**src/rtl/fetch_queue_unit_if.sv**
```systemverilog
// Fetch-unit bundle: instruction-memory read port plus decode-side valid/ready.
// master = fetch unit, slave = memory/decode side.
interface fetch_queue_unit_if #(
    parameter int XLEN = 32
) ();
    logic            imem_req;
    logic [XLEN-1:0] imem_addr;
    logic [XLEN-1:0] imem_rdata;
    logic            inst_valid;
    logic            inst_ready;
    logic [XLEN-1:0] inst;
    logic [XLEN-1:0] inst_pc;

    modport master (
        output imem_req, imem_addr, inst_valid, inst, inst_pc,
        input  imem_rdata, inst_ready
    );

    modport slave (
        input  imem_req, imem_addr, inst_valid, inst, inst_pc,
        output imem_rdata, inst_ready
    );
endinterface

```
**src/rtl/fetch_queue_unit.sv**
```systemverilog
// Sequential-PC fetch into a DEPTH-entry queue; FETCH_STATS_EN adds pop/redirect counters.
// Latency: request in k, data pushed at end of k+1, inst_valid in k+2; redirect target shown 3 cycles later.
// Backpressure: requests stop while queued + in-flight entries fill DEPTH; one credit per pop.
module fetch_queue_unit #(
    parameter int              XLEN     = 32,
    parameter int              DEPTH    = 4,
    parameter logic [XLEN-1:0] RESET_PC = '0
) (
    input  logic                    clk,
    input  logic                    rst,
    input  logic                    redirect,
    input  logic [XLEN-1:0]         redirect_pc,
    fetch_queue_unit_if.master      bus,
`ifdef FETCH_STATS_EN
    output logic [$clog2(DEPTH):0]  count,
    output logic [31:0]             fetched_cnt,
    output logic [31:0]             redirect_cnt
`else
    output logic [$clog2(DEPTH):0]  count
`endif
);
    localparam int AW = $clog2(DEPTH);
    localparam int CW = AW + 1;

    logic [XLEN-1:0] fetch_pc_q, fetch_pc_d;
    logic            inflight_q, inflight_d;
    logic [XLEN-1:0] inflight_pc_q, inflight_pc_d;
    logic [AW-1:0]   rd_ptr_q, rd_ptr_d;
    logic [AW-1:0]   wr_ptr_q, wr_ptr_d;
    logic [CW-1:0]   count_q, count_d;
    logic [XLEN-1:0] inst_q [DEPTH];
    logic [XLEN-1:0] pc_q   [DEPTH];

    logic [CW:0]     used;
    logic            req;
    logic            push;
    logic            pop;
    logic            unused_pc_lsbs;

    // Credits cover both stored entries and the read still in flight.
    assign used = {1'b0, count_q} + {{CW{1'b0}}, inflight_q};
    assign req  = rst && !redirect && (used < (CW+1)'(DEPTH));
    assign push = inflight_q && !redirect;
    assign pop  = bus.inst_valid && bus.inst_ready && !redirect;

    assign unused_pc_lsbs = ^redirect_pc[1:0];

    assign bus.imem_req   = req;
    assign bus.imem_addr  = fetch_pc_q;
    assign bus.inst_valid = (count_q != '0);
    assign bus.inst       = bus.inst_valid ? inst_q[rd_ptr_q] : '0;
    assign bus.inst_pc    = bus.inst_valid ? pc_q[rd_ptr_q]   : '0;
    assign count          = count_q;

    always_comb begin
        fetch_pc_d    = fetch_pc_q;
        inflight_d    = req;
        inflight_pc_d = inflight_pc_q;
        rd_ptr_d      = rd_ptr_q + AW'(pop);
        wr_ptr_d      = wr_ptr_q + AW'(push);
        count_d       = count_q + CW'(push) - CW'(pop);
        if (req) begin
            fetch_pc_d    = fetch_pc_q + XLEN'(4);
            inflight_pc_d = fetch_pc_q;
        end
        if (redirect) begin
            fetch_pc_d = {redirect_pc[XLEN-1:2], 2'b00};
            rd_ptr_d   = '0;
            wr_ptr_d   = '0;
            count_d    = '0;
        end
    end

    always_ff @(posedge clk or negedge rst) begin
        if (!rst) begin
            fetch_pc_q    <= RESET_PC;
            inflight_q    <= 1'b0;
            inflight_pc_q <= '0;
            rd_ptr_q      <= '0;
            wr_ptr_q      <= '0;
            count_q       <= '0;
        end else begin
            fetch_pc_q    <= fetch_pc_d;
            inflight_q    <= inflight_d;
            inflight_pc_q <= inflight_pc_d;
            rd_ptr_q      <= rd_ptr_d;
            wr_ptr_q      <= wr_ptr_d;
            count_q       <= count_d;
        end
    end

    // Storage needs no reset: entries are only read while count says they are live.
    always_ff @(posedge clk) begin
        if (push) begin
            inst_q[wr_ptr_q] <= bus.imem_rdata;
            pc_q[wr_ptr_q]   <= inflight_pc_q;
        end
    end

`ifdef FETCH_STATS_EN
    logic [31:0] fetched_q;
    logic [31:0] redirect_q;

    always_ff @(posedge clk or negedge rst) begin
        if (!rst) begin
            fetched_q  <= '0;
            redirect_q <= '0;
        end else begin
            if (pop)      fetched_q  <= fetched_q + 32'd1;
            if (redirect) redirect_q <= redirect_q + 32'd1;
        end
    end

    assign fetched_cnt  = fetched_q;
    assign redirect_cnt = redirect_q;
`endif
endmodule

```
**src/flat_wrapper.sv**
```systemverilog
// flat-port wrapper written by rule: the top's interface ports become plain ports
module fetch_queue_unit_flat 
#(
    parameter int              XLEN     = 32,
    parameter int              DEPTH    = 4,
    parameter logic [XLEN-1:0] RESET_PC = '0
)
  (clk, rst, redirect, redirect_pc, count, bus_imem_req, bus_imem_addr, bus_inst_valid, bus_inst, bus_inst_pc, bus_imem_rdata, bus_inst_ready);
  fetch_queue_unit_if #(.XLEN(XLEN)) bus_i ();
  input  logic clk;
  input  logic rst;
  input  logic redirect;
  input  logic [XLEN-1:0] redirect_pc;
  output logic [$clog2(DEPTH):0] count;
  output wire logic [$bits(bus_i.imem_req)-1:0] bus_imem_req;
  output wire logic [$bits(bus_i.imem_addr)-1:0] bus_imem_addr;
  output wire logic [$bits(bus_i.inst_valid)-1:0] bus_inst_valid;
  output wire logic [$bits(bus_i.inst)-1:0] bus_inst;
  output wire logic [$bits(bus_i.inst_pc)-1:0] bus_inst_pc;
  input wire logic [$bits(bus_i.imem_rdata)-1:0] bus_imem_rdata;
  input wire logic [$bits(bus_i.inst_ready)-1:0] bus_inst_ready;
  assign bus_imem_req = bus_i.imem_req;
  assign bus_imem_addr = bus_i.imem_addr;
  assign bus_inst_valid = bus_i.inst_valid;
  assign bus_inst = bus_i.inst;
  assign bus_inst_pc = bus_i.inst_pc;
  assign bus_i.imem_rdata = bus_imem_rdata;
  assign bus_i.inst_ready = bus_inst_ready;
  fetch_queue_unit #(.XLEN(XLEN), .DEPTH(DEPTH), .RESET_PC(RESET_PC)) u_core (.clk(clk), .rst(rst), .redirect(redirect), .redirect_pc(redirect_pc), .bus(bus_i), .count(count));
endmodule
```
**config.mk**
```make
export PLATFORM = asap7
export DESIGN_NAME = fetch_queue_unit_flat
export DESIGN_NICKNAME = d
export VERILOG_FILES = /design/src/rtl/fetch_queue_unit_if.sv /design/src/rtl/fetch_queue_unit.sv /design/src/flat_wrapper.sv
export SDC_FILE = /design/constraint.sdc
export NUM_CORES = 1
export LEC_CHECK = 0
export BUFFER_PORTS_ARGS = -buffer_cell BUFx2_ASAP7_75t_R
export CAP_MARGIN = 20
export CORE_AREA = 1.2 1.2 24.6 24.8
export CORNER = WC
export CTS_BUF_LIST = BUFx8_ASAP7_75t_R
export DETAILED_ROUTE_END_ITERATION = 7
export DIE_AREA = 0 0 25.8 26
export SYNTH_ARGS = -nofsm -noshare
export SYNTH_HDL_FRONTEND = slang
export SYNTH_SLANG_ARGS = --single-unit
```
**constraint.sdc**
```tcl
# times in ps, capacitances in fF
create_clock -name clk -period 540 [get_ports clk]
set_clock_uncertainty 10 [all_clocks]
set_input_delay 0 -clock clk [delete_from_list [all_inputs] [get_ports clk]]
set_output_delay 0 -clock clk [all_outputs]
set_load 2 [all_outputs]
```
==> flow_results.org <==
** Finish
- At the end of the flow, the number of nets in the layout was 2187.
- Relative to the synthesized area, the layout overhead comes to 20.9%.
- For this run, the share of the core covered by cells in the final layout is 48.3%.
- Final Cell Area :: 262 µm²
- The number of antenna diodes in the final layout is 0.
- Non-filler cells, final :: 2321
- Of the cells placed in the final design, the portion with a size suffix greater than 1 is 46.1%.

** Die
- Starting utilization of the core area :: 39.9%
- In this run the count of I/O pins placed on the die edge is 169.
- Core region area :: 542 µm²
- Die height :: 26 µm
- Number of core rows :: 86
- The die covers 671 µm².
- The die is 25.8 µm wide.

** STA
- Static timing analysis puts the maximum clock frequency at 1890 MHz.
- For the pin with the worst max-slew slack, the measured transition is 192 ps.
- Final count of negative-setup-slack endpoints :: 0
- Final-report hold violation count :: 0
- Setup repair after global routing left no endpoint under its margin.
- After routing, the total negative slack on setup checks comes to 0 ps.
- Measured against its own limit, the worst slew margin works out to 40.0%.
- The clock period could shrink to 530 ps.
- The final max-slew violation count is 0.
- Share of the clock period used by the worst path after layout :: 98.1%

** Logic synthesis
- By area the synthesized netlist is led by DFFHQNx1 (33%), DFFASRHQNx1 (12%), NAND2x1 (8.2%).
- Top cell type's share of synthesized area :: 33.4%
- Summing the sequential cell areas from Yosys gives 45.3% of the chip area.
- After synthesis, the netlist uses 35 different library cells.
- Synth warnings :: 1
- Synthesized instance count :: 1647
- In this run, synthesis produced a sequential element count of 316.
- DFFHQNx1 takes more of the synthesized area than any other cell.
- Each instance of the synthesized netlist takes up on average 0.131 µm².
- The synthesized netlist occupies a cell area of 216 µm².

** Pwr
- Across the VDD grid, the largest voltage drop is 0.00242 V.
- Logic gate share of total power :: 38.3%
- Relative contribution of the clock network to total power :: 19.4%
- In this run the power density over the cells is 8920 mW/mm².
- Net switching is 30.8% of the power.
- Sequential group share of total power :: 42.3%
- Switching power total :: 720 µW
- Summed over all cells, the static leakage comes to 3.18 µW.
- Internal power comes to 1610 µW.
- Summing internal, switching and leakage power gives 2330 µW.

** Routing
- After detailed routing, the average wire length per cell comes to 2.10 µm.
- The pre-antenna-repair detailed-routing pass consisted of 4 iterations.
- Summed over all layers, the routed wires come to 4.87 mm.
- Detailed-route vias per instance :: 6.83
- Detailed-route DRC error count :: 0
- Number of antenna-violating nets in the routed design :: 0
- Number of DRC markers in iteration 0 :: 359
- The routed layout has 15862 vias.

** Place
- Final GP Congestion :: 0.535
- Once placement finished, the instance area stood at 230 µm².
- IO buf count :: 162
- Placed Cells incl. Taps :: 1961
- The HPWL after detailed placement is 2.94 mm.

** Setup path
- Worst setup EP type :: flop
- Critical path required time :: 617 ps
- The critical path is of the flop to flop type.
- Kind of launch point of the worst setup path :: flop
- Flop2flop setup slack :: 10 ps
- In this run the worst path has a maximum fanout of 9.
- Data arrives at the worst endpoint at 607 ps.

** Clocking
- The number of clock buffers added by TritonCTS is 41.
- Clock-pin slew was measured on the worst setup and hold paths at 22 ps.
- TritonCTS built the clock tree.
- The H-tree was split into 2 levels.
- Longest Clk Path Bufs :: 3
- TritonCTS sink count :: 316
- Worst skew pair latency :: 121 ps
- In this run the clock root is driven by a BUFx8.

** Flow run
- Across the run, the number of max-cap violations was 0.

** GRT
- Wire length of the first global-routing pass :: 7.62 mm
- Global routing finished with a remaining overflow of 0.
- The via count of the first global-routing pass was 14773.
- Pin count of the biggest net entering global routing :: 68
- For this run, the total global-route usage over all layers was measured as 8.68%.

** Outcome
- The flow ran to the end, and the final reports show no timing, DRC or antenna violations.

** Hold path
- The path class of the tightest hold or removal check is input port to flop.
==> repair_timing <==
item	in CTS	in global routing
endpoints found under the setup margin	61	64
hold endpoints to repair	233	1
setup buffers	2	0
hold buffers	283	1
gates resized for setup	8	3
==> layer usage <==
| layer | GRT usage, % | vias to the layer above | routed length (µm) |
|---|---|---|---|
| M7 | 0 | - | 0 |
| M6 | 0 | 0 | 0 |
| M5 | 1.84 | 2 | 124 |
| M4 | 2.32 | 145 | 424 |
| M3 | 17.6 | 791 | 2300 |
| M2 | 20.5 | 8596 | 2020 |
| M1 | - | 6328 | - |
==> Yosys cell counts (all sizes together) <==
master,count
AND2,150
AND3,13
AND4,6
AND5,1
AO21,152
AO22,5
AO221,12
AO222,2
AO32,7
AOI21,73
AOI211,1
BUF,128
DFFASRHQN,68
DFFHQN,248
FA,1
INV,168
NAND2,203
NAND3,1
NOR2,75
NOR3,2
OA21,147
OA211,128
OAI21,1
OR2,8
OR3,18
OR4,14
OR5,2
TIEHI,1
TIELO,1
XNOR2,10
XOR2,1
==> path summary, 6_finish.rpt <==
path                                                      start                                    to  depth (start not counted)
setup reg to reg           u_core.bus.imem_addr[10]$_DFFE_PN0P_  u_core.bus.imem_addr[26]$_DFFE_PN0P_                          6
setup / recovery           u_core.bus.imem_addr[10]$_DFFE_PN0P_  u_core.bus.imem_addr[26]$_DFFE_PN0P_                          6
min in group asynchronous                                   rst   u_core.bus.imem_addr[4]$_DFFE_PN0P_                          7
hold / removal                                   bus_inst_ready          u_core.rd_ptr_q[0]$_DFF_PN0_                          5
max in group asynchronous                                   rst  u_core.inflight_pc_q[24]$_DFFE_PN0P_                          7
hold reg to reg                    u_core.pc_q[1][14]$_DFFE_PP_          u_core.pc_q[1][14]$_DFFE_PP_                          1
==> registers in the layout, indices dropped and copies added (netlist names) <==
register	count
u_core.count	3
u_core.inflight_pc_q	30
u_core.inst_q	128
u_core.wr_ptr_q	2
u_core.pc_q	120
u_core.rd_ptr_q	2
u_core.inflight_q	1
u_core.bus.imem_addr	30
==> final cells by class <==
type	count	area (µm²)
Fill cell	2753	280
Timing Repair Buffer	486	36.5
Tap cell	172	5.02
Inverter	168	7.38
Tie cell	72	3.15
Sequential cell	316	98.1
Clock buffer	51	8.92
Multi-Input combinational cell	1033	101
Clock inverter	23	1.14
==> kinds of logic (layout without fill, tap and decap cells) <==
kind of cell             Yosys count  count (layout)  share of synthesized area (%)
AO/OA/AOI/OAI                    528             528                           25.7
XOR/XNOR                          11              11                          0.822
adder cells (fa/ha/maj)            1               1                         0.0943
flip-flops                       316             316                           45.3
other                              2              72                         0.0404
buffers and inverters            296             728                           7.79
AND/OR/NAND/NOR                  493             493                           20.2
==> power groups by stage <==
stage	Combinational (µW)	Clock, µW	Sequential (µW)
final	894	454	987
after global routing	948	480	1000
after CTS	905	460	988
after detailed placement	853	0	1010
after global placement	849	0	1000
after floorplan	681	0	985
==> stage by stage <==
| stage | hold WS (ps) | worst slack [ps] |
|---|---|---|
| 5_1_grt | 0.542 | 0.977 |
| 2_1_floorplan | -38.2 | 71.3 |
| 3_3_place_gp | -14.9 | 52.8 |
| 6_report | 3.28 | 10.3 |
| 4_1_cts | 0.0168 | 8.38 |
| 3_5_place_dp | -15.0 | 50.2 |
==> cells in the final DEF, fill, tap and decap left out, types with 2 or more instances in the layout <==
cell type / synthesis / layout
OA211x2: 128 / 128
OA21x2: 147 / 147
BUFx8: 0 / 51
AO221x1: 12 / 12
AOI21x1: 73 / 73
OR5x1: 2 / 2
BUFx5: 0 / 9
AO21x1: 152 / 152
TIEHIx1: 1 / 68
NOR3x1: 2 / 2
NAND2x1: 203 / 203
BUFx3: 4 / 9
AO222x2: 2 / 2
OR3x1: 18 / 18
AO32x1: 7 / 7
INVx1: 168 / 183
AND3x1: 13 / 13
BUFx6f: 1 / 5
AND4x1: 6 / 6
BUFx2: 122 / 460
BUFx4f: 1 / 2
AO22x1: 5 / 5
DFFASRHQNx1: 68 / 68
INVx2: 0 / 5
AND2x2: 150 / 150
OR4x1: 14 / 14
NOR2x1: 75 / 74
INVx3: 0 / 3
XNOR2x2: 9 / 9
OR2x2: 8 / 8
TIELOx1: 1 / 4
DFFHQNx1: 248 / 248
==> worst max-delay path, stage by stage, from the launching register on <==
cell         delay (ps)
DFFASRHQNx1         113
OR5x1                87
OR4x1               105
OR4x1                78
XNOR2x2              48
AO21x1               28
BUFx2                26
No activity file was read; power rests on OpenSTA's default activity.
